==> config.mk <==
export PLATFORM = asap7
export DESIGN_NAME = pwm_hue_wheel
export DESIGN_NICKNAME = d
export VERILOG_FILES = /design/src/rtl/pwm_hue_pkg.sv /design/src/rtl/pwm_channel.sv /design/src/rtl/pwm_hue_wheel.sv
export SDC_FILE = /design/constraint.sdc
export NUM_CORES = 1
export LEC_CHECK = 0
export CAP_MARGIN = 20
export CORE_MARGIN = 1
export CORE_UTILIZATION = 40
export CORNER = WC
export CTS_BUF_LIST = BUFx2_ASAP7_75t_R
export DETAILED_ROUTE_END_ITERATION = 8
export DONT_BUFFER_PORTS = 1
export MAX_ROUTING_LAYER = M5
export PLACE_DENSITY = 0.68
export SYNTH_ARGS = -nofsm -noshare
export SYNTH_HDL_FRONTEND = slang
export SYNTH_SLANG_ARGS = --single-unit
==> constraint.sdc <==
# times in ps, capacitances in fF
create_clock -name clk -period 680 [get_ports clk]
set_input_delay 68 -clock clk [delete_from_list [all_inputs] [get_ports clk]]
set_output_delay 68 -clock clk [all_outputs]
set_load 0.5 [all_outputs]
==> src/rtl/pwm_hue_pkg.sv <==
// Shared types and the hue-to-colour mapping for the PWM colour wheel.
package pwm_hue_pkg;

  typedef enum logic [1:0] {
    ModeOff   = 2'b00,
    ModeHold  = 2'b01,
    ModeCycle = 2'b10,
    ModeStep  = 2'b11
  } mode_t;

  localparam int unsigned NUM_SEG = 6;
  localparam int unsigned MaxRes  = 12;

  typedef struct packed {
    logic [MaxRes-1:0] red;
    logic [MaxRes-1:0] green;
    logic [MaxRes-1:0] blue;
  } rgb_duty_t;

  // Callers zero-extend ramp/max_val from their resolution R and truncate the result back to R.
  function automatic rgb_duty_t hue_to_rgb(input logic [2:0]        seg,
                                           input logic [MaxRes-1:0] ramp,
                                           input logic [MaxRes-1:0] max_val);
    rgb_duty_t d;
    d = '0;
    case (seg)
      3'd0: begin d.red = max_val;        d.green = ramp;           end
      3'd1: begin d.red = max_val - ramp; d.green = max_val;        end
      3'd2: begin d.green = max_val;      d.blue = ramp;            end
      3'd3: begin d.green = max_val - ramp; d.blue = max_val;       end
      3'd4: begin d.red = ramp;           d.blue = max_val;         end
      3'd5: begin d.red = max_val;        d.blue = max_val - ramp;  end
      default: d = '0;
    endcase
    return d;
  endfunction

endpackage

==> src/rtl/pwm_channel.sv <==
// One PWM channel: shadow duty register reloaded at period boundaries, compare, registered pin.
module pwm_channel #(
  parameter int unsigned R = 8
) (
  input  logic         clk,
  input  logic         reset_n,
  input  logic         reload_i,
  input  logic         off_i,
  input  logic [R-1:0] duty_i,
  input  logic [R-1:0] cnt_next_i,
  output logic         pwm_o
);

  logic [R-1:0] shadow_q, shadow_d;
  logic         out_q, out_d;

  // Compare against the incoming shadow so the first slot of a new period uses the new duty.
  always_comb begin
    shadow_d = reload_i ? duty_i : shadow_q;
    out_d    = !off_i && (cnt_next_i < shadow_d);
  end

  always_ff @(posedge clk or negedge reset_n) begin
    if (!reset_n) begin
      shadow_q <= '0;
      out_q    <= 1'b0;
    end else begin
      shadow_q <= shadow_d;
      out_q    <= out_d;
    end
  end

  assign pwm_o = out_q;

endmodule

==> src/rtl/pwm_hue_wheel.sv <==
// RGB colour-wheel generator: hue position, colour map and three shared-prescaler PWM channels.
// Optional global dimming via the PWM_HUE_DIM_EN macro (adds the brightness port).
module pwm_hue_wheel
  import pwm_hue_pkg::*;
#(
  parameter int unsigned R      = 8,
  parameter int unsigned DVSR_W = 13,
  parameter int unsigned STEP_W = 32
) (
  input  logic              clk,
  input  logic              reset_n,
  input  logic [DVSR_W-1:0] dvsr,
  input  logic [STEP_W-1:0] step_period,
  input  logic [1:0]        mode,
  input  logic              step_req,
  input  logic              hue_load,
  input  logic [2:0]        hue_seg_in,
  input  logic [R-1:0]      hue_ramp_in,
`ifdef PWM_HUE_DIM_EN
  input  logic [R-1:0]      brightness,
`endif
  output logic [2:0]        rgb,
  output logic [2:0]        hue_seg,
  output logic [R-1:0]      hue_ramp,
  output logic              period_start
);

  localparam logic [R-1:0] Max     = '1;
  localparam logic [2:0]   LastSeg = 3'(NUM_SEG - 1);

  mode_t mode_e;
  assign mode_e = mode_t'(mode);

  logic [DVSR_W-1:0] pre_cnt_q, pre_cnt_d;
  logic [R-1:0]      pwm_cnt_q, pwm_cnt_d;
  logic [STEP_W-1:0] step_cnt_q, step_cnt_d;
  logic [2:0]        seg_q, seg_d;
  logic [R-1:0]      ramp_q, ramp_d;
  logic              tick, reload, cycle_step, step;

  always_comb begin
    tick      = (pre_cnt_q == dvsr);
    pre_cnt_d = tick ? '0 : pre_cnt_q + 1'b1;
    pwm_cnt_d = pwm_cnt_q + {{(R-1){1'b0}}, tick};
    reload    = tick && (pwm_cnt_q == Max);
  end

  // The step counter only runs in CYCLE mode so re-entering it always starts a full interval.
  always_comb begin
    step_cnt_d = '0;
    cycle_step = 1'b0;
    if (mode_e == ModeCycle) begin
      if (step_cnt_q == step_period) begin
        cycle_step = 1'b1;
      end else begin
        step_cnt_d = step_cnt_q + 1'b1;
      end
    end
    step = ((mode_e == ModeCycle) && cycle_step) || ((mode_e == ModeStep) && step_req);
  end

  always_comb begin
    seg_d  = seg_q;
    ramp_d = ramp_q;
    if (hue_load) begin
      seg_d  = (hue_seg_in > LastSeg) ? 3'd0 : hue_seg_in;
      ramp_d = hue_ramp_in;
    end else if (step) begin
      if (ramp_q == Max) begin
        ramp_d = '0;
        seg_d  = (seg_q == LastSeg) ? 3'd0 : seg_q + 3'd1;
      end else begin
        ramp_d = ramp_q + 1'b1;
      end
    end
  end

  always_ff @(posedge clk or negedge reset_n) begin
    if (!reset_n) begin
      pre_cnt_q  <= '0;
      pwm_cnt_q  <= '0;
      step_cnt_q <= '0;
      seg_q      <= '0;
      ramp_q     <= '0;
    end else begin
      pre_cnt_q  <= pre_cnt_d;
      pwm_cnt_q  <= pwm_cnt_d;
      step_cnt_q <= step_cnt_d;
      seg_q      <= seg_d;
      ramp_q     <= ramp_d;
    end
  end

  rgb_duty_t    map_full;
  logic [R-1:0] map_r, map_g, map_b;
  logic [R-1:0] duty_r, duty_g, duty_b;
  logic         unused_map;

  assign map_full = hue_to_rgb(seg_q, MaxRes'(ramp_q), MaxRes'(Max));
  assign map_r    = map_full.red[R-1:0];
  assign map_g    = map_full.green[R-1:0];
  assign map_b    = map_full.blue[R-1:0];
  // Bits above R are always zero; fold them in so nothing is left dangling.
  assign unused_map = ^map_full;

`ifdef PWM_HUE_DIM_EN
  logic [2*R-1:0] prod_r, prod_g, prod_b;
  assign prod_r = {{R{1'b0}}, map_r} * {{R{1'b0}}, brightness};
  assign prod_g = {{R{1'b0}}, map_g} * {{R{1'b0}}, brightness};
  assign prod_b = {{R{1'b0}}, map_b} * {{R{1'b0}}, brightness};
  assign duty_r = prod_r[2*R-1:R];
  assign duty_g = prod_g[2*R-1:R];
  assign duty_b = prod_b[2*R-1:R];
`else
  assign duty_r = map_r;
  assign duty_g = map_g;
  assign duty_b = map_b;
`endif

  logic off;
  assign off = (mode_e == ModeOff);

  pwm_channel #(.R(R)) u_red (
    .clk        (clk),
    .reset_n    (reset_n),
    .reload_i   (reload),
    .off_i      (off),
    .duty_i     (duty_r),
    .cnt_next_i (pwm_cnt_d),
    .pwm_o      (rgb[0])
  );

  pwm_channel #(.R(R)) u_blue (
    .clk        (clk),
    .reset_n    (reset_n),
    .reload_i   (reload),
    .off_i      (off),
    .duty_i     (duty_b),
    .cnt_next_i (pwm_cnt_d),
    .pwm_o      (rgb[1])
  );

  pwm_channel #(.R(R)) u_green (
    .clk        (clk),
    .reset_n    (reset_n),
    .reload_i   (reload),
    .off_i      (off),
    .duty_i     (duty_g),
    .cnt_next_i (pwm_cnt_d),
    .pwm_o      (rgb[2])
  );

  assign hue_seg      = seg_q;
  assign hue_ramp     = ramp_q;
  assign period_start = reload;

endmodule

Word-level counts from Yosys, hierarchy flattened
Index checks and enable logic that the tools add are counted.
- add/subtract/negate cells: 6
- magnitude comparators: 4
- reduce and logical (&&, ||, !) cells: 16
- multiplexer cells: 19
- eq/ne operators: 11
- operator list (cell ; count):
    8-bit one-hot mux with 3 select lines ; 3
    32-bit two-way mux ; 2
    8-bit two-way mux ; 6
    32-bit by 1-bit adder with 32-bit output, second input constant ; 1
    32-bit == test ; 1
    8-bit less-than comparator ; 3
    8-bit == test, second input constant ; 2
    3-bit two-way mux ; 5
    13-bit by 1-bit adder with 13-bit output, second input constant ; 1
    13-bit == test ; 1
    13-bit two-way mux ; 1
    8-bit by 1-bit adder with 8-bit output ; 1
    8-bit by 1-bit adder with 8-bit output, second input constant ; 1
    8-bit subtractor, first input constant ; 1
    3-bit by 2-bit == test with 1-bit output, second input constant ; 2
    3-bit == test, second input constant ; 2
    1-bit logical AND ; 6
    2-bit OR reduction ; 3
    2-bit == test, second input constant ; 2
    2-bit nonzero test ; 2
    3-bit by 1-bit adder with 3-bit output, second input constant ; 1
    3-bit by 1-bit == test with 1-bit output, second input constant ; 1
    3-bit > comparator, second input constant ; 1
    3-bit logical NOT ; 1
    other kinds (5) ; 6
- bits in registers: 91
- output and inout port bits: 15
- word-level logic and storage cells: 67
- input bits: 62

Depth between registers and ports, before layout
Gate-level depths: netlist of run 1.
- word-level depth: 7
- mapped depth: 10
- depth with buffers taken out: 9

By module
A second synthesis of run 1 with hierarchy kept.
- cell total of the unflattened synthesis: 686
- area total of the unflattened synthesis: 96.038 um^2
- by module, submodules not included (module ; instances ; cells an instance ; area each (um^2) ; seq. area each (um^2)):
    pwm_hue_wheel ; 1 ; 494 ; 68.832 ; 24.261
    pwm_channel ; 3 ; 64 ; 9.069 ; 3.412

Least setup slack after synthesis of run 1
No wires, ideal clock.
- path type: reg2reg
- start point: reg step_cnt_q[0]
- end point: reg step_cnt_q[31]
- setup slack: -70.1 ps
- clock period less this slack: 750.1 ps
- setup time: 33.3 ps
- cell stages (with the launch flop): 10
- path buffers: 1
- required time: 646.7 ps
- arrival: 716.8 ps
- cells stage by stage: DFFASRHQNx1 -> OR5x1 -> OR4x1 -> OR3x1 -> BUFx3 -> OR5x1 -> OR4x1 -> OR4x1 -> XOR2x2 -> AND2x4
- word-level cells in the longest chain between the ends: 3
- elaborated cells between the ends (all ways): 4
- those cells by class: add/sub (1); eq/ne (1); mux (2)
- ends and longest elaborated chain (element ; RTL line ; source):
    from (decl) ; pwm_hue_wheel.sv:36 ; logic [STEP_W-1:0] step_cnt_q, step_cnt_d;
    from (signal assigned) ; pwm_hue_wheel.sv:88 ; step_cnt_q <= step_cnt_d;
    32-bit by 1-bit adder with 32-bit output / 32-bit == test (equally long branches) ; pwm_hue_wheel.sv:56, pwm_hue_wheel.sv:53 ;
    32-bit two-way mux (*) ; pwm_hue_wheel.sv:53 ; if (step_cnt_q == step_period) begin
    32-bit two-way mux (*) ; pwm_hue_wheel.sv:52 ; if (mode_e == ModeCycle) begin
    named net step_cnt_d[31] ; pwm_hue_wheel.sv:36 ;
The timed path passes the listed nets; every way through them passes the cells marked *.
A chain may end at the register's enable or synchronous reset.

Worst setup path after layout of run 1
- start point: reg pre_cnt_q[6]
- end point: reg u_red.out_q (netlist: u_red.pwm_o)
- word-level cells in the longest chain between the ends: 5
- elaborated cells between the ends (all ways): 6
- those cells by class: add/sub (1); order compare (1); eq/ne (1); mux (1); reduce/logical (2)
- ends and longest elaborated chain (element ; RTL line ; source):
    from (decl) ; pwm_hue_wheel.sv:34 ; logic [DVSR_W-1:0] pre_cnt_q, pre_cnt_d;
    from (signal assigned) ; pwm_hue_wheel.sv:86 ; pre_cnt_q <= pre_cnt_d;
    13-bit == test (*) ; pwm_hue_wheel.sv:42 ; tick = (pre_cnt_q == dvsr);
    parallel branches: the longest is 2 deep, another holds 8-bit by 1-bit adder with 8-bit output ; -- ;
    8-bit less-than comparator (*) ; pwm_channel.sv:20 ; out_d = !off_i && (cnt_next_i < shadow_d);
    1-bit logical AND (*) ; pwm_channel.sv:20 ;
    named net u_red.out_d ; pwm_channel.sv:15 ; logic out_q, out_d;
    to (signal assigned) ; pwm_channel.sv:29 ; out_q <= out_d;
    to (decl) ; pwm_channel.sv:15 ;
Mark *: on every way through the listed nets, which the timed path passes.

==> results of run 1 <==
-- registers in the layout (all words and copies together), names as in the netlist --
name	count
u_blue.pwm_o	1
u_red.pwm_o	1
step_cnt_q	32
u_green.pwm_o	1
u_red.shadow_q	8
u_blue.shadow_q	8
pre_cnt_q	13
hue_ramp	8
u_green.shadow_q	8
pwm_cnt_q	8
hue_seg	3
-- worst max path at each step --
stage / from / cells past startpoint / slack (ps) / end
floorplan: step_cnt_q[1] / 9 / -58 / step_cnt_q[31]
global route: pre_cnt_q[6] / 10 / 6 / u_red.pwm_o
detailed placement: pre_cnt_q[0] / 9 / 44 / u_red.pwm_o
CTS: pre_cnt_q[11] / 10 / 8 / u_red.pwm_o
global placement: pre_cnt_q[0] / 9 / 52 / u_red.pwm_o
finish: pre_cnt_q[6] / 10 / 21 / u_red.pwm_o
-- report_power, final --
group / internal [uW] / switching, uW / total, uW
Sequential: 96.1 / 9.44 / 106
Combinational: 42.8 / 37.1 / 80.7
Clock: 14.2 / 41.5 / 55.8
-- area by class of cell --
cell class                 instances  area (um^2)
multi-input combinational        451         49.9
tie                               91         3.98
timing repair buffer              60         4.58
clock buffer                      10        0.729
fill                            1043          118
tap                              108         3.15
clock inverter                     6        0.408
sequential                        91         34.5
inverter                          39         1.71
-- through the flow --
step	utilization	power, uW	area, um^2
after CTS	0.452	242	98.0
after detailed placement	0.437	181	94.6
after global placement	0.437	181	94.6
final	0.457	242	98.9
after global routing	0.457	253	98.9
after floorplan	-	176	93.0
-- layout by cell type, fill, tap and decap left out, types with 5 or more instances in the layout --
cell type / n
AND2x2: 28
OR5x1: 9
AOI221x1: 5
TIEHIx1: 91
OR4x1: 18
INVx1: 39
AO22x1: 7
XNOR2x2: 48
AO21x1: 30
DFFASRHQNx1: 91
AND4x1: 7
AND5x1: 5
OA211x2: 19
OAI21x1: 17
OR3x1: 42
OA21x2: 13
XOR2x2: 25
NAND2x1: 43
AND3x1: 45
AO221x1: 7
OR2x2: 30
NAND3x1: 5
NOR2x1: 26
BUFx2: 66
-- logic make-up after synthesis --
logic type / Yosys count / synth area share
buf+inv: 80 / 0.0528
flops: 91 / 0.387
fa+ha+maj: 4 / 0.00589
other cells: 1 / 0.000491
compound gates: 114 / 0.153
simple gates: 260 / 0.269
xor+xnor: 73 / 0.131
-- critical path, cell delays in order (launching register included) --
cell and delay (ps):
DFFASRHQNx1 131, XOR2x2 67, AND4x1 59, AND5x1 70, BUFx6f 50, AND3x1 58
OR2x2 36, AO221x1 36, OA211x2 39, OA222x2 47, BUFx2 26
-- what timing repair did --
action,in CTS,in global routing
endpoints found under the setup margin,0,1
hold endpoints to repair,108,22
setup buffers,0,5
hold buffers,29,8
-- per-layer routing --
layer | GRT usage | part of all wire | vias up
M7 | - | 0 | -
M6 | - | 0 | 0
M5 | 0.0262 | 0.044 | 0
M3 | 0.163 | 0.49 | 343
M1 | - | - | 2313
M4 | 0.0257 | 0.090 | 58
M2 | 0.175 | 0.37 | 3356
==> impl_metrics.env, run 1 <==
export IMPL_status="complete, no violations"
export IMPL_critPathArrivalTime_ps=741
export IMPL_synth_area_leaders="DFFASRHQNx1 (39%), XNOR2x2 (8.6%), XOR2x2 (4.5%)"
export IMPL_ys_seq_area_frac=0.387
export IMPL_antenna_left=0
export IMPL_fmax_ghz=1.52
export IMPL_die_area_um2=286
export IMPL_hold_viol_final=0
export IMPL_root_buffer="BUFx2"
export IMPL_r2r_setup_slack_ps=21
export IMPL_max_slew_margin=0.187
export IMPL_cp_end_kind="register"
export IMPL_overflow=0
export IMPL_vias=6070
export IMPL_row_count=54
export IMPL_async_flop_share=1.00
export IMPL_wl_m3_um=911
export IMPL_routabilityCongestion=0.626
export IMPL_min_path_type="input port to asynchronous set/reset pin"
export IMPL_syn2layout_area_growth_pct=11.0
export IMPL_port_buffers=0
export IMPL_wirelength_um=1850
export IMPL_powerDensity_nw_per_um2=2450
export IMPL_wl_per_cell_um=2.16
export IMPL_holdWs_ps=9.48
export IMPL_dpl_hpwl_um=1390
export IMPL_dp_cells=798
export IMPL_synth_top_area_frac=0.387
export IMPL_finClkSkew_ps=14.8
export IMPL_start_kind="register"
export IMPL_cts_tree="done"
export IMPL_place_ws_ps=44.4
export IMPL_io_pins=77
export IMPL_rsz0062_at_grt="false"
export IMPL_start_util=0.412
export IMPL_drive_above_1_share=0.337
export IMPL_wl_m4_um=167
export IMPL_fin_cells=856
export IMPL_cts_sinks=91
export IMPL_core_um2=217
export IMPL_p_leak_uw=0.990
export IMPL_ys_ff_latch=91
export IMPL_die_x_um=16.9
export IMPL_grt_pass1_wl_um=2920
export IMPL_ys_warnings_count=1
export IMPL_gr_usage_all_layers=0.104
export IMPL_synth_cells=623
export IMPL_post_synth_top_count_cell="DFFASRHQNx1"
export IMPL_worstPathMaxFanout=30
export IMPL_syn_area_per_cell_um2=0.143
export IMPL_n_antenna_cell=0
export IMPL_cp_required_ps=761
export IMPL_drt_pass1_iterations=4
export IMPL_netlist_top_cells_count="DFFASRHQNx1 (91), XNOR2x2 (48), AND3x1 (45), NAND2x1 (43), OR3x1 (42)"
export IMPL_r2r_start="pre_cnt_q[6]"
export IMPL_cts_buffers=9
export IMPL_worst_pin_slew_ps=260
export IMPL_crit_type="register to register"
export IMPL_cap_viol_max_count=0
export IMPL_drt_initial_drc_count=151
export IMPL_setup_slack_ps=20.7
export IMPL_synth_cell_type_count=35
export IMPL_htree_levels=3
export IMPL_fin_crit_sh=0.970
export IMPL_period_needed_ps=659
export IMPL_vias_per_cell=7.09
export IMPL_report_final_slew_viol_count=0
export IMPL_nNetsFinal=805
export IMPL_synth_main_ff_cell="DFFASRHQNx1"
export IMPL_wl_m2_um=688
export IMPL_yosysTopAreaCell="DFFASRHQNx1"
export IMPL_clk_latency_ps=108
export IMPL_clk_pin_slew_ps=73
export IMPL_clockBufferDepth=2
export IMPL_reg2reg_depth=10
export IMPL_finalSetupViolCount=0
export IMPL_die_y_um=16.9
export IMPL_grt_max_degree=89
export IMPL_ir_drop_mv=0.874
export IMPL_syn_area_um2=89.1
export IMPL_r2r_end="u_red.pwm_o"
export IMPL_grt_pass1_vias=5753
export IMPL_drc=0
export IMPL_fin_tns_setup_ps=0
No activity file was read; power rests on OpenSTA's default activity.
==> run 2: changes to the inputs <==
Settings changed: ABC_AREA from default to 1, CORE_UTILIZATION 40 to 59, PLACE_DENSITY 0.68 to 0.89.
==> impl_metrics.env, run 2 <==
export IMPL_ir_drop_mv=1.06
export IMPL_hold_viol_final=0
export IMPL_max_slew_margin=0.382
export IMPL_overflow=0
export IMPL_fin_tns_setup_ps=0
export IMPL_min_from="mode[1]"
export IMPL_fin_crit_sh=0.946
export IMPL_min_path_type="input port to register"
export IMPL_syn_area_per_cell_um2=0.128
export IMPL_fill_cells=876
export IMPL_largest_reg_flops=32
export IMPL_report_final_slew_viol_count=0
export IMPL_wl_per_cell_um=1.81
export IMPL_reg_top3="step_cnt_q (32), pre_cnt_q (13)"
export IMPL_die_area_um2=232
export IMPL_n_antenna_cell=0
export IMPL_p_leak_uw=1.11
export IMPL_ys_seq_area_frac=0.334
export IMPL_crit_type="register to register"
export IMPL_yosysTopAreaCell="DFFASRHQNx1"
export IMPL_cts_sinks=91
export IMPL_grt_pass1_vias=6270
export IMPL_fmax_ghz=1.55
export IMPL_die_x_um=15.2
export IMPL_synth_area_leaders="DFFASRHQNx1 (33%), NAND2x1 (9.7%), NOR2x1 (8.4%)"
export IMPL_worstPathMaxFanout=16
export IMPL_drt_pass1_iterations=4
export IMPL_cap_viol_max_count=0
export IMPL_die_y_um=15.2
export IMPL_powerDensity_nw_per_um2=2400
export IMPL_clk_latency_ps=108
export IMPL_routabilityCongestion=0.641
export IMPL_regArea_um2=34.5
export IMPL_cts_tree="done"
export IMPL_htree_levels=3
export IMPL_grt_busiest_layer="M2"
export IMPL_grt_use_m3=0.193
export IMPL_period_needed_ps=643
export IMPL_largest_register="step_cnt_q"
export IMPL_drt_initial_drc_count=95
export IMPL_clockBufferDepth=2
export IMPL_use_m4=0.0182
export IMPL_cp_end_kind="register"
export IMPL_post_synth_top_count_cell="NAND2x1"
export IMPL_core_um2=171
export IMPL_ys_ff_latch=91
export IMPL_multi_input_area_um2=61.5
export IMPL_synth_cell_type_count=38
export IMPL_netlist_top_cells_count="NAND2x1 (114), INVx1 (102), NOR2x1 (99), DFFASRHQNx1 (91), AND3x1 (55)"
export IMPL_start_util=0.605
export IMPL_dp_cells=976
export IMPL_final_common_cell="NAND2x1"
export IMPL_drive_above_1_share=0.222
export IMPL_ys_warnings_count=1
export IMPL_root_buffer="BUFx2"
export IMPL_rsz0062_at_grt="false"
export IMPL_worst_pin_slew_ps=198
export IMPL_grt_pass1_wl_um=2970
export IMPL_final_cell_mix="NAND2x1 (114), INVx1 (102), NOR2x1 (99)"
export IMPL_port_buffers=0
export IMPL_synth_main_ff_cell="DFFASRHQNx1"
export IMPL_gr_usage_all_layers=0.129
export IMPL_cp_required_ps=767
export IMPL_fin_cells=1015
export IMPL_r2r_setup_slack_ps=37
export IMPL_synth_top_area_frac=0.334
export IMPL_drc=0
export IMPL_io_pins=77
export IMPL_syn_area_um2=103
export IMPL_wirelength_um=1830
export IMPL_vias_per_cell=6.74
export IMPL_min_to="u_red.pwm_o"
export IMPL_reg2reg_depth=15
export IMPL_critPathArrivalTime_ps=730
export IMPL_m2_usage=0.235
export IMPL_cts_buffers=9
export IMPL_start_kind="register"
export IMPL_grt_max_degree=92
export IMPL_synth_cells=806
export IMPL_dpl_hpwl_um=1430
export IMPL_r2r_start="pre_cnt_q[0]"
export IMPL_async_flop_share=1.00
export IMPL_row_count=48
export IMPL_vias=6844
export IMPL_status="complete, no violations"
export IMPL_min_path_cells=4
export IMPL_antenna_left=0
export IMPL_clk_pin_slew_ps=67
export IMPL_finClkSkew_ps=11.6
export IMPL_nNetsFinal=976
export IMPL_finalSetupViolCount=0
export IMPL_syn2layout_area_growth_pct=7.65
export IMPL_r2r_end="u_red.pwm_o"
[run 2: area by class of cell]
type / count / share of cell area
multi-input cells: 581 / 0.553
flip-flops and latches: 91 / 0.310
inverters: 109 / 0.0439
tie cells: 91 / 0.0358
well taps: 96 / 0.0252
repair buffers: 31 / 0.0212
clock buffers: 9 / 0.00590
clock inverters: 7 / 0.00485
[run 2: how the worst max path moves through the flow]
stage / from / to / slack, ps / cells past startpoint
floorplan: pre_cnt_q[0] / u_blue.pwm_o / 88 / 14
global placement: pre_cnt_q[0] / u_red.pwm_o / 56 / 15
detailed placement: pre_cnt_q[0] / u_red.pwm_o / 44 / 15
CTS: pre_cnt_q[8] / u_red.pwm_o / 34 / 15
global route: pre_cnt_q[0] / u_red.pwm_o / 3 / 15
finish: pre_cnt_q[0] / u_red.pwm_o / 37 / 15
[run 2: stage by stage]
stage	power [uW]	hold slack, ps	instance area (um^2)	utilization	setup slack [ps]
after floorplan	200	39.8	107	-	88.0
after global placement	205	43.6	108	0.634	55.8
after detailed placement	206	43.6	108	0.634	43.9
after CTS	268	0.0314	111	0.650	34.2
after global routing	277	0.00529	111	0.651	3.26
final	267	3.30	111	0.651	36.9
[run 2: cell families (layout without fill, tap and decap cells)]
group / after synthesis / after routing / share of synthesized area
adder cells (fa/ha/maj): 1 / 1 / 0.00127
buffers and inverters: 133 / 156 / 0.0704
XOR/XNOR: 66 / 66 / 0.103
AO/OA/AOI/OAI: 144 / 144 / 0.149
other: 1 / 91 / 0.000423
AND/OR/NAND/NOR: 370 / 370 / 0.342
flip-flops: 91 / 91 / 0.334
[run 2: worst max-delay path, cell delays in order (launching register included)]
cell and delay [ps]:
DFFASRHQNx1 137, XOR2x1 58, NAND2x1 36, NOR2x1 32, NAND2x2 28, NOR2x2 29
BUFx2 68, NAND3x1 42, NAND2x1 31, INVx1 30, NOR2x1 26, OAI21x1 25
NOR2x1 20, NAND2x1 23, NOR2x1 19, NOR2x1 16
[run 2: routing by layer]
layer	wire length [um]	part of all wire	vias to the layer above
M1	-	-	2683
M2	690	0.38	3688
M3	883	0.48	410
M4	166	0.091	63
M5	92	0.050	0
M6	0	0	0
M7	0	0	-
[run 2: power breakdown]
| part | switching [uW] | internal (uW) |
|---|---|---|
| combinational | 52.0 | 49.4 |
| sequential | 11.7 | 94.8 |
| clock | 43.9 | 14.4 |
[run 2: timing repair]
item                       CTS  global route
setup buffers                0             2
hold endpoints to repair   102            11
setup endpoints to repair    0             1
hold buffers                19             2
